--- src/rtl/prime_pkg.sv ---
// prime_pkg: shared defaults, FSM encoding and log2 helper for the prime dispatch controller
package prime_pkg;
    localparam int DEFAULT_WIDTH = 32;
    localparam int DEFAULT_NUM_TESTERS = 4;
    localparam int DEFAULT_SAVE_CYCLES = 4;
    typedef enum logic [2:0] {
        IDLE  = 3'd0,
        SPLIT = 3'd1,
        START = 3'd2,
        WAIT  = 3'd3,
        SAVE  = 3'd4
    } state_t;
    function automatic int log2(input int v);
        int r;
        r = 0;
        for (int i = 0; i < 31; i++) r = ((1 << i) < v) ? i + 1 : r;
        return r;
    endfunction
endpackage

--- src/rtl/prime_range_split.sv ---
// prime_range_split: splits divisors 2..floor(n/2) into NUM_TESTERS contiguous half-open slices
module prime_range_split import prime_pkg::*; #(
    parameter int WIDTH = DEFAULT_WIDTH,
    parameter int NUM_TESTERS = DEFAULT_NUM_TESTERS
) (
    input  logic [WIDTH-1:0]             i_n,
    output logic [NUM_TESTERS*WIDTH-1:0] o_start_val,
    output logic [NUM_TESTERS*WIDTH-1:0] o_end_val,
    output logic [NUM_TESTERS-1:0]       o_en
);
    localparam int L = log2(NUM_TESTERS);
    logic [WIDTH-1:0] w_h;
    logic [WIDTH-1:0] w_b [NUM_TESTERS+1];
    assign w_h = i_n >> 1;
    assign w_b[0] = WIDTH'(2);
    assign w_b[NUM_TESTERS] = w_h + WIDTH'(1);
    // widened product keeps h*k exact before the divide by NUM_TESTERS
    for (genvar k = 1; k < NUM_TESTERS; k++) begin : g_b
        logic [WIDTH-1:0] w_q;
        assign w_q = WIDTH'(((WIDTH+L)'(w_h) * (WIDTH+L)'(k)) >> L);
        assign w_b[k] = (w_q < WIDTH'(2)) ? WIDTH'(2) : w_q;
    end
    for (genvar k = 0; k < NUM_TESTERS; k++) begin : g_o
        assign o_start_val[k*WIDTH +: WIDTH] = w_b[k];
        assign o_end_val[k*WIDTH +: WIDTH] = w_b[k+1];
        assign o_en[k] = w_b[k+1] > w_b[k];
    end
endmodule

--- src/rtl/prime_dispatch_ctrl.sv ---
// prime_dispatch_ctrl: dispatches one candidate to a tester bank, merges verdicts, saves primes
module prime_dispatch_ctrl import prime_pkg::*; #(
    parameter int NUM_TESTERS = DEFAULT_NUM_TESTERS,
    parameter int WIDTH = DEFAULT_WIDTH,
    parameter int SAVE_CYCLES = DEFAULT_SAVE_CYCLES
) (
    input  logic                         clk,
    input  logic                         rst,
    input  logic                         cand_valid,
    input  logic [WIDTH-1:0]             cand_data,
    output logic                         cand_ready,
    output logic [WIDTH-1:0]             tester_dividend,
    output logic                         tester_start,
    output logic [NUM_TESTERS-1:0]       tester_en,
    output logic [NUM_TESTERS*WIDTH-1:0] tester_start_val,
    output logic [NUM_TESTERS*WIDTH-1:0] tester_end_val,
    input  logic [NUM_TESTERS-1:0]       tester_done,
    input  logic [NUM_TESTERS-1:0]       tester_is_prime,
    output logic                         save,
    output logic [WIDTH-1:0]             data_out,
    output logic                         result_valid,
    output logic                         result_prime,
    output logic [WIDTH-1:0]             prime_count,
    output logic                         busy
);
    localparam int CW = log2(SAVE_CYCLES + 1);
    state_t r_state, w_next;
    logic [WIDTH-1:0] r_n, r_data_out, r_count;
    logic [NUM_TESTERS*WIDTH-1:0] r_start_val, r_end_val, w_start_val, w_end_val;
    logic [NUM_TESTERS-1:0] r_en, w_en;
    logic [CW-1:0] r_cnt;
    logic r_result_valid, r_result_prime;
    logic w_all_done, w_verdict, w_small, w_decide, w_prime, w_enter_save;

    prime_range_split #(.WIDTH(WIDTH), .NUM_TESTERS(NUM_TESTERS)) u_split (
        .i_n(r_n),
        .o_start_val(w_start_val),
        .o_end_val(w_end_val),
        .o_en(w_en)
    );

    assign w_all_done = &(tester_done | ~r_en);
    assign w_verdict = &(tester_is_prime | ~r_en);
    assign w_small = r_n < WIDTH'(2);
    assign w_decide = (r_state == SPLIT && (w_small || w_en == '0)) || (r_state == WAIT && w_all_done);
    assign w_prime = (r_state == SPLIT) ? !w_small : w_verdict;
    assign w_enter_save = (w_next == SAVE) && (r_state != SAVE);

    always_ff @(posedge clk) begin
        if (rst) r_state <= IDLE;
        else r_state <= w_next;
    end

    // first SAVE cycle carries result_valid; the following SAVE_CYCLES cycles strobe save
    always_comb begin
        w_next = r_state;
        case (r_state)
            IDLE:    w_next = cand_valid ? SPLIT : IDLE;
            SPLIT:   w_next = w_small ? IDLE : (w_en == '0) ? SAVE : START;
            START:   w_next = WAIT;
            WAIT:    w_next = !w_all_done ? WAIT : w_verdict ? SAVE : IDLE;
            SAVE:    w_next = (r_cnt == CW'(SAVE_CYCLES)) ? IDLE : SAVE;
            default: w_next = IDLE;
        endcase
    end

    always_ff @(posedge clk) begin
        if (rst) begin
            r_n <= '0;
            r_start_val <= '0;
            r_end_val <= '0;
            r_en <= '0;
            r_data_out <= '0;
            r_count <= '0;
            r_cnt <= '0;
            r_result_valid <= 1'b0;
            r_result_prime <= 1'b0;
        end else begin
            if (r_state == IDLE && cand_valid) r_n <= cand_data;
            if (r_state == SPLIT) begin
                r_start_val <= w_start_val;
                r_end_val <= w_end_val;
                r_en <= w_en;
            end
            if (w_enter_save) begin
                r_data_out <= r_n;
                r_count <= r_count + WIDTH'(1);
            end
            r_cnt <= (r_state == SAVE) ? r_cnt + CW'(1) : '0;
            r_result_valid <= w_decide;
            r_result_prime <= w_decide ? w_prime : r_result_prime;
        end
    end

    assign cand_ready = r_state == IDLE;
    assign busy = ~cand_ready;
    assign tester_dividend = r_n;
    assign tester_start = r_state == START;
    assign tester_en = r_en;
    assign tester_start_val = r_start_val;
    assign tester_end_val = r_end_val;
    assign save = (r_state == SAVE) && (r_cnt != '0);
    assign data_out = r_data_out;
    assign result_valid = r_result_valid;
    assign result_prime = r_result_prime;
    assign prime_count = r_count;
endmodule

--- config.mk ---
export PLATFORM = asap7
export DESIGN_NAME = prime_dispatch_ctrl
export DESIGN_NICKNAME = d
export VERILOG_FILES = /design/src/rtl/prime_pkg.sv /design/src/rtl/prime_range_split.sv /design/src/rtl/prime_dispatch_ctrl.sv
export SDC_FILE = /design/constraint.sdc
export NUM_CORES = 1
export LEC_CHECK = 0
export BUFFER_PORTS_ARGS = -buffer_cell BUFx2_ASAP7_75t_R
export CORE_MARGIN = 1.2
export CORE_UTILIZATION = 45
export CORNER = TC
export DETAILED_ROUTE_END_ITERATION = 8
export PLACE_DENSITY = 0.7
export SLEW_MARGIN = 25
export SYNTH_ARGS = -nofsm -noshare
export SYNTH_HDL_FRONTEND = slang
export SYNTH_SLANG_ARGS = --single-unit
--- constraint.sdc ---
# times in ps, capacitances in fF
create_clock -name clk -period 945 [get_ports clk]
set_input_delay 189 -clock clk [delete_from_list [all_inputs] [get_ports clk]]
set_output_delay 189 -clock clk [all_outputs]
set_load 2 [all_outputs]
==> impl_metrics.csv, run 1 <==
group,metric,value,unit
synth,synth_comb_area_leader,"compound AO/OA/AOI/OAI gates",
placement,numPortBuffers,361,
power,vdd_drop_max,2070,uV
clock_tree,cts-root-buf,"BUFx8",
synth,yosysMostFrequentCell,"BUFx2",
clock_tree,clock_path_buffers,3,
synth,ys.flop_type,"DFFHQNx1",
floorplanning,die_h,23.9,um
worst_setup_path,cpMostUsedCell,"OR5x1",
power,netSwitchingPower,0.325,mW
synth,yosys.area_share.adder,0,%
layout,area_growth,8.62,%
layout,diodes,0,
placement,dpl.hpwl,4.29,mm
sta,fmax,1.28,GHz
worst_setup_path,critPathCaptureType,"flop",
drt,m3_length,2.55,mm
layout,fin_util,49.3,%
synth,synth_top_area_cell,"DFFHQNx1",
power,switching_share,35.3,%
worst_setup_path,critPathLaunchType,"flop",
global_routing,grtUsageTotal,11.5,%
worst_setup_path,crit_family,"simple AND/OR/NAND/NOR gates",
worst_setup_path,crit_fanout,39,
sta,clock_skew,8.34,ps
drt,finalWirelength,5.77,mm
power,clkPwrFrac,24.0,%
synth,syn_area_per_cell,0.116,um^2
drt,wl_m2,2.31,mm
worst_setup_path,crit_buf_inv,1,
layout,fill_cells,2353,
synth,ys_seq_area_share,28.6,%
drt,post_drt_wl_per_cell,2.78,um
clock_tree,cts_tree,"done",
power,power.leakage,213,nW
worst_setup_path,path_cells,"OR5x1 > OR4x1 > OR5x1 > OR3x1 > OR2x2 > XNOR2x1 > XNOR2x1 > OR3x1 > OR5x1 > AO211x2 > OA21x2 > BUFx6f > OAI21x1 > AND3x2",
sta,worst_pin_slew,207,ps
power,p_per_area,4090,nW/um^2
floorplanning,die-area,570,um^2
global_routing,grt_pass1_vias,14499,
placement,globalplace.congestion,0.587,
synth,synth_top_area_share,28.6,%
synth,ys_warn_count,1,
hold_path,hold_class,"reg -> reg",
floorplanning,start_util,45.4,%
drt,viasPerCell,7.95,
outcome,outcome,"finished clean",
synth,ys_async_sr_fraction,0,%
clock_tree,cts_resized,0,
clock_tree,clock_latency,85,ps
synth,syn_inst,1791,
floorplanning,rows,79,
sta,post-route-period-util,82.8,%
floorplanning,core,457,um^2
sta,period_needed,782,ps
worst_setup_path,worstSetupPathType,"reg -> reg",
worst_setup_path,arrival,851,ps
sta,final-setup-viol-count,0,
sta,final_max_slew_viol_count,0,
global_routing,grt_overflow_total,0,
worst_setup_path,required,1014,ps
global_routing,grt_pass1_wl,8.36,mm
clock_tree,h-tree-depth,1,
synth,synthXorXnorAreaFrac,7.60,%
drt,drt_iter0_markers,394,
sta,slew_headroom,35.4,%
job,drv_cap,0,
power,cellInternalPower,0.597,mW
synth,synthSimpleGateAreaFrac,20.1,%
clock_tree,cts_sinks,204,
sta,finalSetupTns,0,ps
power,p_comb_share,40.0,%
power,power_frac_seq,36.0,%
floorplanning,pin_count,405,
drt,drc,0,
synth,synth-compound-area-share,27.2,%
drt,dr.pass1.iters,4,
global_routing,grt_max_degree,112,
synth,synth.distinct_cells,41,
layout,layout.nets,1951,
synth,ys_seq_elements,204,
synth,syn_area,208,um^2
drt,routed-wl-m4,683,um
synth,synthTopCellsByArea,"DFFHQNx1 (29%), BUFx2 (11%), OA211x2 (7.9%), XNOR2x2 (5.3%), OA21x2 (5.2%)",
clock_tree,numCtsBuffers,14,
sta,hold_viol,0,
drt,vias,16483,
drt,ant_nets,0,
synth,synth_common_cells,"BUFx2 (310), INVx1 (226), DFFHQNx1 (204)",
clock_tree,clkTransAtPathRegs,16,ps
floorplanning,fp.dieW,23.9,um
clock_tree,postCtsSetupBuffers,0,
sta,rsz0062_at_grt,"false",
layout,drive_gt1_share,44.2,%
clock_tree,holdBufCountCts,0,
worst_setup_path,cp_slowest_stage_delay,111,ps
worst_setup_path,crit_slowest_cell,"DFFHQNx1",
power by group through the flow:
stage	registers (mW)	clock network, mW	logic, mW
2_1_floorplan	0.316	0	0.332
3_3_place_gp	0.340	0	0.363
3_5_place_dp	0.340	0	0.366
4_1_cts	0.332	0.224	0.367
5_1_grt	0.333	0.232	0.386
6_report	0.332	0.222	0.369
path summary, 6_finish.rpt:
path,start,endpoint,slack [ps],cells after the start
hold / removal,data_out[29]$_SDFFE_PP0P_,data_out[29]$_SDFFE_PP0P_,53,1
setup / recovery,tester_dividend[5]$_SDFFE_PP0P_,prime_count[14]$_SDFFE_PP0P_,163,14
setup reg to reg,tester_dividend[5]$_SDFFE_PP0P_,prime_count[14]$_SDFFE_PP0P_,163,14
hold reg to reg,data_out[29]$_SDFFE_PP0P_,data_out[29]$_SDFFE_PP0P_,53,1
cells in the final DEF, fill, tap and decap left out, types with 31 or more instances in the layout:
master / n
NAND2x1: 119
INVx1: 225
AND2x2: 48
TIELOx1: 43
AND3x1: 59
DFFHQNx1: 204
AO21x1: 84
XNOR2x2: 68
OR3x1: 69
OA21x2: 106
AOI21x1: 31
NOR2x1: 34
BUFx2: 363
OA211x2: 140
OR4x1: 40
OAI21x1: 40
kinds of logic after synthesis:
group | count (synthesis)
buffers and inverters | 548
AO/OA/AOI/OAI | 491
AND/OR/NAND/NOR | 449
flip-flops | 204
XOR/XNOR | 98
other | 1
area by class of cell:
| class | instances | area (um^2) | share of cell area [%] |
|---|---|---|---|
| timing repair buffer | 381 | 29.6 | 13.1 |
| inverter | 226 | 9.93 | 4.40 |
| clock buffer | 22 | 5.60 | 2.48 |
| tie | 43 | 1.88 | 0.834 |
| tap | 158 | 4.61 | 2.04 |
| clock inverter | 2 | 0.437 | 0.194 |
| sequential | 204 | 59.5 | 26.4 |
| multi-input combinational | 1038 | 114 | 50.5 |
registers in the layout (all words and copies together), names as in the netlist:
name and cells:
r_cnt 3, r_state 3, tester_end_val 95, result_prime 1
tester_dividend 32, prime_count 32, data_out 32, tester_en 4
result_valid 1, tester_start_val 1
routing by layer:
| metal | part of all wire [%] | GRT usage [%] |
|---|---|---|
| M2 | 40 | 28.7 |
| M3 | 44 | 21.7 |
| M5 | 3.9 | 2.42 |
| M4 | 12 | 3.35 |
| M7 | 0 | 0 |
| M6 | 0.052 | 0 |
per-stage QoR:
| step | instance area [um^2] | setup slack [ps] | cells | hold slack (ps) | power [mW] |
|---|---|---|---|---|---|
| 2_1_floorplan | 210 | 325 | 1833 | 51.4 | 0.648 |
| 3_3_place_gp | 218 | 175 | 2046 | 52.9 | 0.703 |
| 3_5_place_dp | 219 | 168 | 2048 | 53.7 | 0.706 |
| 4_1_cts | 225 | 169 | 2072 | 53.7 | 0.923 |
| 5_1_grt | 226 | 141 | 2074 | 56.5 | 0.951 |
| 6_report | 226 | 163 | 2074 | 53.4 | 0.923 |
Power figures use the tool's default switching activity.
==> run 2, diff against run 1 <==
==> constraint.sdc (replaced) <==
# times in ps, capacitances in fF
create_clock -name clk -period 720 [get_ports clk]
set_input_delay 144 -clock clk [delete_from_list [all_inputs] [get_ports clk]]
set_output_delay 144 -clock clk [all_outputs]
set_load 2 [all_outputs]
==> run 2 against run 1 <==
Global-route usage up 0.12 points. Utilization up 0.78 points. Via count up 1.0%. Combinational power up 40%. Clock skew up 1.0 ps. Clock-buffer cell count up 2. Critical path depth unchanged. Sequential power up 25%. Critical endpoint is now prime_count[22]$_SDFFE_PP0P_. Largest power group unchanged.
==> impl_metrics.csv, run 2 (synthesized netlist as in run 1, its figures left out) <==
group,metric,value,unit
worst_setup_path,reg2reg_depth,14,
sta,setup_ws,58.0,ps
clock_tree,cts_resized,0,
global_routing,grt_pass1_vias,14548,
layout,largest_reg_flops,95,
drt,wl_m2,2.24,mm
global_routing,grt_pass1_wl,8.41,mm
clock_tree,clkTransAtPathRegs,17,ps
power,p_comb_share,41.6,%
placement,dp_slack,69.7,ps
clock_tree,cts-root-buf,"BUFx8",
worst_setup_path,worstSetupPathType,"reg -> reg",
clock_tree,postCtsSetupBuffers,0,
layout,drive_gt1_share,45.3,%
power,p_per_area,5400,nW/um^2
floorplanning,fp.dieW,23.9,um
clock_tree,clock_latency,85,ps
layout,final_area,229,um^2
floorplanning,pin_count,405,
placement,place_area,222,um^2
layout,area_growth,10.3,%
worst_setup_path,cp_slowest_stage_delay,75,ps
worst_setup_path,cpMostUsedCell,"OR4x1",
sta,slew_headroom,35.7,%
layout,diodes,0,
floorplanning,die-area,570,um^2
clock_tree,clock_path_buffers,3,
hold_path,hold_class,"reg -> reg",
clock_tree,cts_tree,"done",
floorplanning,start_util,45.4,%
drt,m3_length,2.60,mm
worst_setup_path,crit_slowest_cell,"DFFHQNx1",
worst_setup_path,required,780,ps
drt,routed-wl-m4,756,um
drt,vias,16649,
power,netSwitchingPower,0.428,mW
power,power_frac_seq,33.4,%
drt,finalWirelength,5.82,mm
clock_tree,holdBufCountCts,0,
sta,rsz0062_at_grt,"false",
worst_setup_path,critPathLaunchType,"flop",
sta,worst_pin_slew,206,ps
sta,post-route-period-util,91.9,%
drt,viasPerCell,7.88,
global_routing,grt_max_degree,112,
power,vdd_drop_max,3160,uV
sta,finalSetupTns,0,ps
placement,dpl.hpwl,4.47,mm
worst_setup_path,critPathCaptureType,"flop",
worst_setup_path,crit_fanout,12,
layout,fill_cells,2416,
sta,fmax,1.51,GHz
global_routing,grt_overflow_total,0,
global_routing,grtUsageTotal,11.6,%
outcome,outcome,"finished clean",
layout,final_common_cell,"BUFx2",
clock_tree,cts_sinks,204,
drt,dr.pass1.iters,4,
worst_setup_path,arrival,722,ps
sta,period_needed,662,ps
clock_tree,numCtsBuffers,14,
sta,final-setup-viol-count,0,
job,drv_cap,0,
sta,final_max_slew_viol_count,0,
power,switching_share,34.6,%
layout,final_cell_mix,"BUFx2 (362), INVx1 (225), DFFHQNx1 (204), OA211x2 (140), NAND2x1 (119)",
floorplanning,rows,79,
placement,globalplace.congestion,0.589,
floorplanning,core,457,um^2
power,power.leakage,220,nW
hold_path,hold_depth,1,
sta,clock_skew,9.36,ps
power,p_total,1.24,mW
drt,post_drt_wl_per_cell,2.75,um
drt,ant_nets,0,
drt,drt_iter0_markers,396,
floorplanning,die_h,23.9,um
placement,numPortBuffers,361,
layout,layout.nets,1991,
sta,hold_viol,0,
clock_tree,h-tree-depth,1,
worst_setup_path,path_cells,"OR5x1 > OR4x1 > OR5x1 > BUFx3 > OR4x1 > OR4x1 > AND2x2 > XOR2x2 > NAND2x1 > AO31x2 > OA21x2 > BUFx3 > OR4x1 > AOI221x1",
drt,drc,0,
power,clkPwrFrac,24.9,%
power,cellInternalPower,0.809,mW
-- run 2: cell types whose count changed in the layout (fill, tap and decap cells not counted) --
cell	before	now
BUFx3	13	51
BUFx6f	3	6
BUFx10	2	3
BUFx2	363	362
BUFx4f	2	3
CKINVDCx5p33	1	0
INVx6	1	0
-- run 2: final timing paths --
check | start | endpoint | slack (ps)
worst max register to register | tester_dividend[15]$_SDFFE_PP0P_ | prime_count[22]$_SDFFE_PP0P_ | 58
worst min register to register | data_out[29]$_SDFFE_PP0P_ | data_out[29]$_SDFFE_PP0P_ | 53
worst min-delay path | data_out[29]$_SDFFE_PP0P_ | data_out[29]$_SDFFE_PP0P_ | 53
worst max-delay path | tester_dividend[15]$_SDFFE_PP0P_ | prime_count[22]$_SDFFE_PP0P_ | 58
-- run 2: through the flow --
step,instances,hold WS (ps),utilization [%]
global placement,2087,53.2,48.5
CTS,2111,53.7,49.8
global route,2114,55.2,50.1
floorplan,1833,51.4,-
finish,2114,52.8,50.1
detailed placement,2087,53.7,48.5
-- run 2: critical path, delay by kind of cell, from the launching register on --
family,cells,cell delay [ps]
buf+inv,2,73
compound gates,3,91
xor+xnor,1,34
flops,1,75
simple gates,8,358
-- run 2: per-layer routing --
layer / GRT usage, % / vias to the layer above / part of all wire [%]
M7: 0 / - / 0
M6: 0 / 0 / 0
M5: 2.52 / 0 / 3.9
M4: 4.15 / 240 / 13
M3: 22.1 / 1248 / 45
M2: 28.1 / 8986 / 38
M1: - / 6175 / -
-- run 2: cell type report --
cell class	count	area (um^2)	share of cell area, %
Timing Repair Buffer	421	33.0	14.4
Tie cell	43	1.88	0.821
Multi-Input combinational cell	1038	114	49.7
Sequential cell	204	59.5	26.0
Tap cell	158	4.61	2.01
Inverter	226	9.93	4.33
Clock buffer	24	6.28	2.74
-- run 2: power groups by stage --
| stage | combinational [mW] | sequential [mW] | clock (mW) |
|---|---|---|---|
| 2_1_floorplan | 0.435 | 0.415 | 0 |
| 3_3_place_gp | 0.507 | 0.425 | 0 |
| 3_5_place_dp | 0.510 | 0.425 | 0 |
| 4_1_cts | 0.511 | 0.414 | 0.312 |
| 5_1_grt | 0.537 | 0.415 | 0.321 |
| 6_report | 0.515 | 0.414 | 0.309 |
